[src/rtl/cpu_alu_sequencer.sv]
// Execute-stage sequencer for a 6502-style core: drives the external ALU, owns the
// status register P and runs the read / dummy-write / write bus pattern for RMW shifts.
module cpu_alu_sequencer #(
  parameter int ADDR_W = 16
) (
  input  logic              clk,
  input  logic              rst,
  // Request handshake: a request is taken on a rising edge where req_valid && req_ready.
  // req_ready is high only in IDLE; rsp_valid is a single-cycle pulse with no backpressure.
  input  logic              req_valid,
  output logic              req_ready,
  input  logic [7:0]        req_op,
  input  logic [7:0]        req_a,
  input  logic [7:0]        req_b,
  input  logic              req_rmw,
  input  logic [ADDR_W-1:0] req_addr,
  output logic [7:0]        alu_in1,
  output logic [7:0]        alu_in2,
  output logic [7:0]        alu_sel,
  output logic [7:0]        alu_status,
  input  logic [7:0]        alu_out,
  input  logic [7:0]        alu_next_status,
  output logic [ADDR_W-1:0] mem_addr,
  output logic              mem_rd,
  output logic              mem_wr,
  output logic [7:0]        mem_wdata,
  input  logic [7:0]        mem_rdata,
  input  logic              p_load,
  input  logic [7:0]        p_wdata,
  output logic [7:0]        p,
  output logic              rsp_valid,
  output logic [7:0]        rsp_data,
  output logic [2:0]        dbg_state
);

  typedef enum logic [2:0] {IDLE, EXEC, RD, DUMMY, WRITE, RESP} state_e;

  state_e              state_q, state_d;
  logic [7:0]          op_q, op_d;
  logic [7:0]          a_q, a_d;
  logic [7:0]          b_q, b_d;
  logic [ADDR_W-1:0]   addr_q, addr_d;
  logic [7:0]          result_q, result_d;
  logic [7:0]          opnd_q, opnd_d;
  logic [7:0]          p_q, p_d;

  logic op_legal;
  logic op_shift;

  assign op_legal = (req_op >= 8'h01) && (req_op <= 8'h18);
  assign op_shift = (req_op >= 8'h0B) && (req_op <= 8'h0E);

  always_ff @(posedge clk or posedge rst) begin
    if (rst) begin
      state_q  <= IDLE;
      op_q     <= 8'h00;
      a_q      <= 8'h00;
      b_q      <= 8'h00;
      addr_q   <= '0;
      result_q <= 8'h00;
      opnd_q   <= 8'h00;
      p_q      <= 8'h24;
    end else begin
      state_q  <= state_d;
      op_q     <= op_d;
      a_q      <= a_d;
      b_q      <= b_d;
      addr_q   <= addr_d;
      result_q <= result_d;
      opnd_q   <= opnd_d;
      p_q      <= p_d;
    end
  end

  always_comb begin
    state_d   = state_q;
    op_d      = op_q;
    a_d       = a_q;
    b_d       = b_q;
    addr_d    = addr_q;
    result_d  = result_q;
    opnd_d    = opnd_q;
    p_d       = p_q;
    req_ready = 1'b0;
    alu_sel   = 8'h00;
    alu_in1   = 8'h00;
    alu_in2   = 8'h00;
    mem_addr  = '0;
    mem_rd    = 1'b0;
    mem_wr    = 1'b0;
    mem_wdata = 8'h00;
    rsp_valid = 1'b0;

    // A direct load is overridden below by any ALU status update in the same cycle.
    if (p_load) p_d = p_wdata | 8'h20;

    case (state_q)
      IDLE: begin
        req_ready = 1'b1;
        if (req_valid) begin
          op_d    = op_legal ? req_op : 8'h00;
          a_d     = req_a;
          b_d     = req_b;
          addr_d  = req_addr;
          state_d = (req_rmw && op_shift) ? RD : EXEC;
        end
      end
      EXEC: begin
        // Illegal ops were latched as 8'h00: pass operand a through, leave P alone.
        if (op_q != 8'h00) begin
          alu_sel  = op_q;
          alu_in1  = a_q;
          alu_in2  = b_q;
          result_d = alu_out;
          p_d      = alu_next_status | 8'h20;
        end else begin
          result_d = a_q;
        end
        state_d = RESP;
      end
      RD: begin
        mem_rd   = 1'b1;
        mem_addr = addr_q;
        state_d  = DUMMY;
      end
      DUMMY: begin
        opnd_d    = mem_rdata;
        mem_wr    = 1'b1;
        mem_addr  = addr_q;
        mem_wdata = mem_rdata;
        state_d   = WRITE;
      end
      WRITE: begin
        alu_sel   = op_q;
        alu_in1   = opnd_q;
        mem_wr    = 1'b1;
        mem_addr  = addr_q;
        mem_wdata = alu_out;
        result_d  = alu_out;
        p_d       = alu_next_status | 8'h20;
        state_d   = RESP;
      end
      RESP: begin
        rsp_valid = 1'b1;
        state_d   = IDLE;
      end
      default: state_d = IDLE;
    endcase
  end

  assign alu_status = p_q;
  assign p          = p_q;
  assign rsp_data   = result_q;
  assign dbg_state  = state_q;

endmodule
[config.mk]
export PLATFORM = asap7
export DESIGN_NAME = cpu_alu_sequencer
export DESIGN_NICKNAME = d
export VERILOG_FILES = /design/src/rtl/cpu_alu_sequencer.sv
export SDC_FILE = /design/constraint.sdc
export NUM_CORES = 1
export LEC_CHECK = 0
export BUFFER_PORTS_ARGS = -buffer_cell BUFx3_ASAP7_75t_R
export CORE_MARGIN = 1.5
export CORE_UTILIZATION = 50
export CORNER = BC
export CTS_CLUSTER_SIZE = 30
export DETAILED_ROUTE_END_ITERATION = 10
export GPL_TIMING_DRIVEN = 0
export PLACE_DENSITY_LB_ADDON = 0.05
export SYNTH_ARGS = -nofsm -noshare
export SYNTH_HDL_FRONTEND = slang
export SYNTH_SLANG_ARGS = --single-unit
[constraint.sdc]
# times in ps, capacitances in fF
create_clock -name clk -period 200 [get_ports clk]
set_input_delay 0 -clock clk [delete_from_list [all_inputs] [get_ports clk]]
set_output_delay 0 -clock clk [all_outputs]
set_load 0.5 [all_outputs]
## Yosys cells after proc, flatten, opt, wreduce, memory -nomap -nowiden

Index checks and enable logic that the tools add are counted.
Widths: inputs -> output; s select.

- $lt $le $gt $ge: 4
- Eq/ne operators: 6
- Muxes and demuxes: 21
- Reduce and logical (&&, ||, !) cells: 10

Operators with widths:

| cell | count |
|---|---|
| $pmux 8 s2 | 5 |
| $mux 8 | 8 |
| $mux 16 | 1 |
| $pmux 3 s4 | 1 |
| $ge 8x1->1 const B | 1 |
| $ge 8x4->1 const B | 1 |
| $le 8x4->1 const B | 1 |
| $le 8x5->1 const B | 1 |
| $reduce_bool 8->1 | 1 |
| $eq 3x2->1 const B | 2 |
| $eq 3x3->1 const B | 2 |
| $mux 1 | 4 |
| $reduce_or 2->1 | 2 |
| $eq 3x1->1 const B | 1 |
| $logic_and 1x1->1 | 3 |
| $logic_not 3->1 | 1 |
| $mux 3 | 1 |
| $reduce_or 3->1 | 1 |
| $mux 2 | 1 |
| $ne 2x2->1 const B | 1 |
| $reduce_and 2->1 | 1 |
| $reduce_bool 2->1 | 1 |

- Flip-flop bits (word level): 67
- Output and inout port bits: 79
- Logic and storage cells: 49

## Longest topological paths before layout

Gate-level depths: netlist of the first run.

- Word-level depth: 6
- Depth in mapped cells: 7
- Depth with buffers taken out: 4

## Least setup slack after synthesis of the first run

OpenSTA, ideal clock, no wires.

- Kind: flip-flop to flip-flop
- Start: reg state_q[2] (netlist: dbg_state[2])
- End: reg p_q[7] (netlist: alu_status[7])
- Setup time: 14.7 ps
- Data arrival time: 157.3 ps
- Required time: 185.3 ps
- Path slack: 28.1 ps
- Stages on the path, launching flop included: 7
- Clock period less this slack: 171.9 ps
- Cell sequence: DFFASRHQNx1 BUFx6f XOR2x1 AND2x4 BUFx12f AO221x1 OA21x2

- Word-level cells in the longest chain between the ends: 2
- Elaborated cells on any way between the ends: 3

Ends and longest elaborated chain:

| what | RTL line | RTL |
|---|---|---|
| start: declaration | 38 | `state_e state_q, state_d;` |
| start signal: assignment | 64 | `state_q <= state_d;` |
| $eq 3x3->1 or $eq 3x1->1 (tied branches) | 97 | `case (state_q)` |
| $pmux 8 s2 * | 97 |  |
| end signal: assignment | 71 | `p_q <= p_d;` |
| end: declaration | 45 | `logic [7:0] p_q, p_d;` |

Every way passes the cells marked *; elsewhere a longest branch is shown, timed or not.
A chain may end at the register's enable or synchronous reset.

## Final worst setup path of the first run

- Start: reg state_q[0] (netlist: dbg_state[0])
- End: out mem_addr[11]

- Word-level cells in the longest chain between the ends: 3
- Elaborated cells on any way between the ends: 5

Ends and longest elaborated chain:

| what | RTL line | RTL |
|---|---|---|
| $eq 3x3->1 or $eq 3x2->1 (tied branches) | 97 |  |
| $reduce_or 3->1 (no source line) * | n/a |  |
| $mux 16 * | 97 |  |
| end: declaration | 23 | `output logic [ADDR_W-1:0] mem_addr,` |

Marks and branches as above.

==> reports/results.ini, run 1 <==
[routing]
via_per_inst=6.26
drtAntennaViolNets=0
wirelength_um=1920
drc=0
wl_per_cell_um=2.15
firstDrtPassIters=4
num_vias=5597
first_iter_violations=112

[timing]
post-route-period-util_pct=106
timing.final.ws_setup_ps=-12.2
rsz0062_at_grt=yes
layout_min_cycle_time_ps=212
slew_viol_final=0
hold_viol=2
clock_skew_ps=4.21
max-slew-margin-rel_pct=73.7
fmax_ghz=4.71
worst_pin_slew_ps=84.0
setup_violations=33
holdWs_ps=-0.941

[setup_path]
critPathMaxFanout=5
reg2regPathDepth=8
endpoint_kind=output pin
critPathRequiredTime_ps=200
cp_data_arrival_time_ps=212
cp-start-kind=register
reg2reg_from=dbg_state[1]
critPathKind=register to output pin
cp-startpoint=dbg_state[0]

[synth]
yosys.area.top_type=DFFASRHQNx1
synthArstFlopShare_pct=100
synthTopCellsByArea=DFFASRHQNx1 (47%), OA21x2 (12%), NAND2x1 (9.4%)
syn-mean-instance-area_um2=0.151
yosys-top-cells-count=DFFASRHQNx1 (64), OA21x2 (58), NAND2x1 (55)
ys_seq_elements=64
yosys_warnings=1
yosysMostFrequentCell=DFFASRHQNx1
synth.top_cell.area_share_pct=47.5
netlist_area_um2=51.1
yosysSeqAreaShare_pct=47.5
synth_flop_cell=DFFASRHQNx1
syn-instance-count=338
yosys.cell_types.count=32

[grt]
grt-ovfl-total=0
grt_pass1_vias=4578
track_usage_pct=10.5
grt_pass1_wl_um=2280
grt_max_degree=41

[place]
placed_cell_area_um2=69.4
hpwl_um=981
dp_slack_ps=18.0
port_buffers=149
gp_congestion=0.544

[finish]
seq_area_um2=24.3
diodes=0
area_growth_pct=77.8
final_nets=895
drive_gt1_share_pct=65.5
fillCellCount=250
final_area_um2=90.9
multiInputGateArea_um2=22.8

[floorplanning]
fp-row-count=36
start_util_pct=52.3
core-area_um2=97.6
die_y_um=13.1
die_x_um=13.1
die_area_um2=172
io_pins=156

[clocking]
clk_pin_slew_ps=26
clk_latency_ps=47
htree_levels=3
cts_made_buffers=9
cts_buffer_depth=2
cts_tree=built
cts_sinks=64
cts-root-buf=BUFx2

[hold_path]
hold_class=input port to async pin

[status]
violations=hold timing, setup timing
run_status=complete, but fails checks

[power]
leakage_nw=53.3
vdd_drop_max_uv=18400
power_density_nw_per_um2=37800

[job]
maxCapViolCount=0

-- critical path: stages, from the launching register on --
cell and delay [ps]:
DFFASRHQNx1 47, BUFx6f 19, NAND2x2 10, OR2x2 16
OA21x2 27, BUFx12f 20, NOR2x2 7, BUFx3 14
-- path summary, 6_finish.rpt --
kind	endpoint	slack, ps
worst max-delay path	mem_addr[11]	-12
worst min-delay path	a_q[0]	-0.9
worst max register to register	addr_q[8]	0.8
worst min register to register	rsp_data[1]	39
max in group asynchronous	addr_q[0]	159
min in group clk	alu_status[1]	1
-- per-layer routing --
metal,global-route usage [%],part of all wire (%),up-vias,wire (µm)
M6,0,0,0,0
M1,-,-,2004,-
M2,21.5,29,2933,551
M7,0,0,-,0
M3,22.1,52,554,999
M5,3.68,5.8,0,111
M4,4.03,13,106,258
-- metrics by stage --
step	hold slack (ps)	instances	TNS, ps	utilization, %	total power, W
after floorplan	1.95	403	0	-	0.00215
after global routing	-1.51	894	-546	93.1	0.00353
after global placement	14.4	624	-48.9	70.8	0.00263
after CTS	-34.3	782	-77.7	84.1	0.00322
final	-0.941	894	-309	93.1	0.00344
after detailed placement	14.7	625	0	71.1	0.00265
-- cell families after synthesis --
| kind of cell | after synthesis | share of synthesized area (%) |
|---|---|---|
| XOR/XNOR | 2 | 0.656 |
| flip-flops | 64 | 47.5 |
| AND/OR/NAND/NOR | 112 | 21.0 |
| buffers and inverters | 61 | 8.53 |
| AO/OA/AOI/OAI | 96 | 21.9 |
| adder cells (fa/ha/maj) | 1 | 0.257 |
| other | 2 | 0.171 |
-- cell usage in the layout, fill, tap and decap left out, types with 2 or more instances in the layout --
cell / n
INVx3: 2
AOI22x1: 8
BUFx12f: 4
NOR2x1: 22
BUFx2: 270
DFFASRHQNx1: 64
AND2x2: 2
NOR2x2: 11
OAI22x1: 8
TIEHIx1: 64
INVx1: 24
NAND2x1: 53
AO221x1: 7
BUFx6f: 11
AND3x1: 7
TIELOx1: 3
INVx2: 2
OA21x2: 58
BUFx3: 159
NAND2x2: 4
INVx5: 2
OR3x1: 7
AO22x1: 13
BUFx4f: 2
-- flip-flops by register name, indices dropped and copies added, names as in the netlist --
register,cells
addr_q,16
b_q,8
alu_status,8
op_q,5
rsp_data,8
opnd_q,8
a_q,8
dbg_state,3
-- power by group --
group | switching (W) | internal (W)
registers | 0.000203 | 0.000759
logic | 0.000918 | 0.00124
clock network | 0.000193 | 0.000129
-- repair_timing --
item / 4_1_cts / 5_1_grt
endpoints found under the hold margin: 87 / 76
resized for setup: 14 / 18
setup buffers: 10 / 2
gates cloned: 2 / 0
setup endpoints to repair: 33 / 55
hold buffers: 131 / 111
pin swaps: 2 / 1
-- layout make-up --
class	count	area share [%]
clock buffers	11	1.17
inverters	27	1.40
repair buffers	406	36.0
flip-flops and latches	64	26.7
clock inverters	4	0.369
plain buffers	32	3.74
tie cells	67	3.22
multi-input cells	211	25.1
well taps	72	2.31
No activity file was read; power rests on OpenSTA's default activity.
==> run 2, diff against run 1 <==
- CORE_UTILIZATION: 50 -> 46
- PLACE_DENSITY: unset -> 0.91
- PLACE_DENSITY_LB_ADDON: 0.05 -> unset
- clock period: 200 -> 170 ps (I/O delays scaled with it)
==> run 2 against run 1 <==
Effect of this change:
- the flow finishes with violations (setup timing)
- non-clock buffer count up 5
- clock-buffer cell count up 3
- die area up 6.7%
- routed wire length up 1.7%
- combinational power up 23%
- critical path depth unchanged
- sequential power up 21%
- hold slack better by 1.7 ps
- worst setup slack worse by 31 ps
- first-iteration DRC count down 28%
- critical endpoint is now mem_addr[1]
- largest cell class unchanged
==> reports/results.ini, run 2 (synthesis results as in run 1) <==
[routing]
drtAntennaViolNets=0
drc=0
first_iter_violations=81
wirelength_um=1950
num_vias=5598
via_per_inst=6.20
firstDrtPassIters=4
wl_per_cell_um=2.16

[setup_path]
reg2regPathDepth=9
cp-start-kind=register
critPathKind=register to output pin
critPathRequiredTime_ps=170
critPathMaxFanout=5
endpoint_kind=output pin
cp_data_arrival_time_ps=213

[finish]
area_growth_pct=84.0
fillCellCount=361
mostFrequentLayoutCells=BUFx2 (255), BUFx3 (164), DFFASRHQNx1 (64), TIEHIx1 (64), OA21x2 (58)
diodes=0
drive_gt1_share_pct=68.4
final_nets=901
largest_register=addr_q
largest_reg_flops=16
mostFrequentLayoutCell=BUFx2

[grt]
grt-ovfl-total=0
grt_max_degree=65
grt_pass1_wl_um=2480
grt_pass1_vias=4883
track_usage_pct=10.7

[timing]
post-route-period-util_pct=126
hold_viol=0
max-slew-margin-rel_pct=29.8
setup_violations=105
rsz0062_at_grt=yes
slew_viol_final=0
timing.setup.tns_ps=-3435
clock_skew_ps=5.37
holdWs_ps=0.725
worst_pin_slew_ps=225
fmax_ghz=4.68
timing.final.ws_setup_ps=-43.5
layout_min_cycle_time_ps=213

[floorplanning]
die_y_um=13.5
core-area_um2=107
io_pins=156
die_area_um2=183
start_util_pct=47.5
fp-row-count=38
die_x_um=13.5

[clocking]
clk_pin_slew_ps=26
cts_buffer_depth=2
cts_made_buffers=9
cts_tree=built
cts_sinks=64
cts-root-buf=BUFx2
htree_levels=3
clk_latency_ps=47

[status]
run_status=complete, but fails checks
violations=setup timing

[place]
dp_slack_ps=-10.2
port_buffers=149
gp_congestion=0.561
hpwl_um=1050

[job]
maxCapViolCount=0

[hold_path]
hold_class=input port to register
holdPathStages=5

[power]
leakage_nw=57.5
power_density_nw_per_um2=44300
vdd_drop_max_uv=22500

-- run 2: cell types whose count changed in the layout (fill, tap and decap cells not counted), sizes merged --
cell and change:
BUF +8, INV -4, NAND2 +1
-- run 2: metrics by stage --
stage                     cell area [µm²]  utilization (%)  instances  power (W)
after floorplan                      54.0                -        403    0.00253
after global placement               69.2             64.4        628    0.00309
after detailed placement             69.2             64.4        628    0.00312
after CTS                            85.3             79.4        802    0.00394
after global routing                 94.0             87.5        903    0.00428
final                                94.0             87.5        903    0.00417
-- run 2: power by group --
group,switching (W),leakage [nW],internal (W),total [W]
Sequential,0.000267,7.71,0.000895,0.00116
Clock,0.000198,0.902,0.000158,0.000356
Combinational,0.00111,48.9,0.00154,0.00265
Total,0.00158,57.5,0.00259,0.00417
-- run 2: path summary, 6_finish.rpt --
check | start | to | slack [ps]
max | dbg_state[0] | mem_addr[1] | -43
min | req_op[4] | op_q[4] | 0.7
max reg2reg | dbg_state[0] | addr_q[5] | -39
min reg2reg | rsp_data[1] | rsp_data[1] | 38
max in group asynchronous | rst | alu_status[2] | 66
min in group asynchronous | rst | addr_q[7] | 6
-- run 2: final cells by class --
type / count / area, µm² / share of cell area, %
Clock buffer: 14 / 1.28 / 1.36
Multi-Input combinational cell: 212 / 24.2 / 25.8
Tap cell: 76 / 2.22 / 2.36
Inverter: 27 / 1.27 / 1.35
Sequential cell: 64 / 24.3 / 25.8
Tie cell: 67 / 2.93 / 3.12
Timing Repair Buffer: 411 / 33.9 / 36.1
Buffer: 32 / 3.94 / 4.19
-- run 2: repair_timing --
action,4_1_cts,5_1_grt
pin swaps,7,6
hold buffers,134,93
gates cloned,9,4
setup endpoints to repair,83,104
resized for setup,70,29
hold endpoints to repair,62,63
setup buffers,18,7
-- run 2: metal layers --
layer | wire length [µm] | GRT usage, %
M2 | 583 | 19.7
M3 | 1000 | 23.3
M4 | 252 | 5.51
M5 | 116 | 3.84
M6 | 0 | 0
M7 | 0 | 0
-- run 2: critical path, cell delays in order (launching register included) --
cell	delay [ps]
DFFASRHQNx1	48
BUFx6f	19
NAND2x2	8
OR2x2	15
OA21x2	27
BUFx12f	20
NOR2x2	8
BUFx3	14
==> run 3, diff against run 2 <==
- CORE_MARGIN: 1.5 -> unset
==> run 3 against run 2 <==
Effect of this change:
- the flow finishes with violations (hold timing, setup timing)
- non-clock buffer count shrank 2
- routed wire length decreased by 5.6%
- die area fell by 14%
- critical path depth increased by 1
- sequential share of layout area fell by 0.19 points
- critical path type unchanged
- critical endpoint is now alu_in1[6]
- largest cell class unchanged
- largest power group unchanged
==> reports/results.ini, run 3 (synthesis results as in run 1) <==
[grt]
grt_pass1_wl_um=2480
grt_max_degree=65
grt_pass1_vias=4972
grt-ovfl-total=0
track_usage_pct=12.1

[floorplanning]
start_util_pct=47.5
core-area_um2=107
die_x_um=12.5
die_area_um2=157
io_pins=156
die_y_um=12.5
fp-row-count=38

[timing]
setup_violations=106
post-route-period-util_pct=125
hold_viol=8
worst_pin_slew_ps=228
fmax_ghz=4.72
timing.setup.tns_ps=-2873
slew_viol_final=0
clock_skew_ps=4.38
max-slew-margin-rel_pct=28.8
timing.final.ws_setup_ps=-41.7
holdWs_ps=-3.47
rsz0062_at_grt=yes
layout_min_cycle_time_ps=212

[status]
run_status=complete, but fails checks
violations=hold timing, setup timing

[finish]
diodes=0
mostFrequentLayoutCell=BUFx2
fin_util_pct=88.1
drive_gt1_share_pct=69.6
largest_reg_flops=16
fillCellCount=344
largest_register=addr_q
mostFrequentLayoutCells=BUFx2 (250), BUFx3 (170), DFFASRHQNx1 (64), TIEHIx1 (64), OA21x2 (58)
area_growth_pct=85.3
final_nets=899

[power]
p_clk_share_pct=10.1
power.switching_w=0.00159
swShare_pct=37.4
pwr-share-seq_pct=27.7
pwr-share-comb_pct=62.2
vdd_drop_max_uv=26400
power_density_nw_per_um2=44900
p_int_w=0.00266
leakage_nw=58.1

[setup_path]
reg2reg_slack_ps=-34
path_cells=BUFx6f > INVx5 > NAND2x2 > OR3x1 > BUFx6f > BUFx12f > OAI22x1 > BUFx3
cp_top_family=buffers and inverters
endpoint_kind=output pin
path_common_cell=BUFx6f
critPathKind=register to output pin
critPathRequiredTime_ps=170
cp_data_arrival_time_ps=212
slowest_stage=DFFASRHQNx1
critPathMaxFanout=5
timing.critical_path.buf_inv=5
cp-start-kind=register
max_stage_delay_ps=47

[place]
port_buffers=149
hpwl_um=969
gp_congestion=0.580

[clocking]
cts_sinks=64
cts-root-buf=BUFx2
cts_made_buffers=9
cts_buffer_depth=2
htree_levels=3
clk_latency_ps=46
clk_pin_slew_ps=24
cts_tree=built

[routing]
drc=0
drtAntennaViolNets=0
num_vias=5612
first_iter_violations=91
via_per_inst=6.21
firstDrtPassIters=4
wl_per_cell_um=2.04
wirelength_um=1840

[hold_path]
hold_class=input port to async pin

[job]
maxCapViolCount=0

-- run 3: cell count changes in the layout (fill, tap and decap cells not counted), moves of 2 or more --
cell     before  now
BUFx2       255  250
BUFx3       164  170
BUFx6f       29   25
NAND2x1      43   30
NAND2x2      15   28
NOR2x1       10   12
NOR2x2       23   21
-- run 3: area by class of cell --
class                   instances  area (µm²)  share of cell area [%]
repair buffers                410        33.7                    35.6
multi-input cells             212        24.8                    26.2
flip-flops and latches         64        24.3                    25.6
plain buffers                  31        3.79                    4.00
tie cells                      67        2.93                    3.09
well taps                      76        2.22                    2.34
clock buffers                  15        1.62                    1.71
inverters                      27        1.27                    1.34
clock inverters                 1      0.0729                  0.0770
-- run 3: per-layer routing --
| metal | GRT usage, % | vias to the layer above | routed length [µm] |
|---|---|---|---|
| M7 | 0 | - | 0 |
| M6 | 0 | 0 | 0 |
| M5 | 5.50 | 0 | 111 |
| M4 | 3.99 | 131 | 211 |
| M3 | 26.6 | 539 | 984 |
| M2 | 22.9 | 2928 | 535 |
| M1 | - | 2014 | - |
-- run 3: power by group through the flow --
| stage | clock, W | sequential (W) | combinational (W) |
|---|---|---|---|
| detailed placement | 0 | 0.00113 | 0.00199 |
| global placement | 0 | 0.00112 | 0.00196 |
| finish | 0.000430 | 0.00118 | 0.00264 |
| global route | 0.000445 | 0.00119 | 0.00274 |
| CTS | 0.000424 | 0.00112 | 0.00236 |
| floorplan | 0 | 0.00110 | 0.00142 |
-- run 3: metrics by stage --
step	instances	total power (W)	cell area, µm²	worst slack (ps)	hold WS [ps]
global route	903	0.00437	94.7	-48.0	-0.156
floorplan	403	0.00253	54.0	0.242	1.95
global placement	628	0.00308	69.2	-8.28	14.6
CTS	799	0.00391	84.7	-35.8	-19.2
finish	903	0.00425	94.7	-41.7	-3.47
detailed placement	628	0.00312	69.2	-11.5	14.7
-- run 3: final timing paths --
| path | from | depth (start not counted) | end |
|---|---|---|---|
| hold / removal | rst | 2 | addr_q[6] |
| max in group asynchronous | rst | 2 | alu_status[2] |
| setup / recovery | dbg_state[0] | 8 | alu_in1[6] |
| hold reg to reg | rsp_data[1] | 1 | rsp_data[1] |
| min in group clk | req_b[0] | 5 | b_q[0] |
| setup reg to reg | dbg_state[0] | 8 | op_q[2] |
-- run 3: timing repair --
item                                    4_1_cts  5_1_grt
endpoints found under the setup margin       82      110
pin swaps                                     8        9
resized for setup                            53       49
hold buffers                                134       90
setup buffers                                16       14
gates cloned                                  6        3
endpoints found under the hold margin        62       60
-- run 3: worst register-to-register path: stages (launching register included) --
cell         delay, ps
DFFASRHQNx1         47
BUFx6f              18
BUFx3               15
BUFx6f              13
AND3x4              24
NAND2x2             18
BUFx6f              23
NOR3x2              14
AO22x1              20
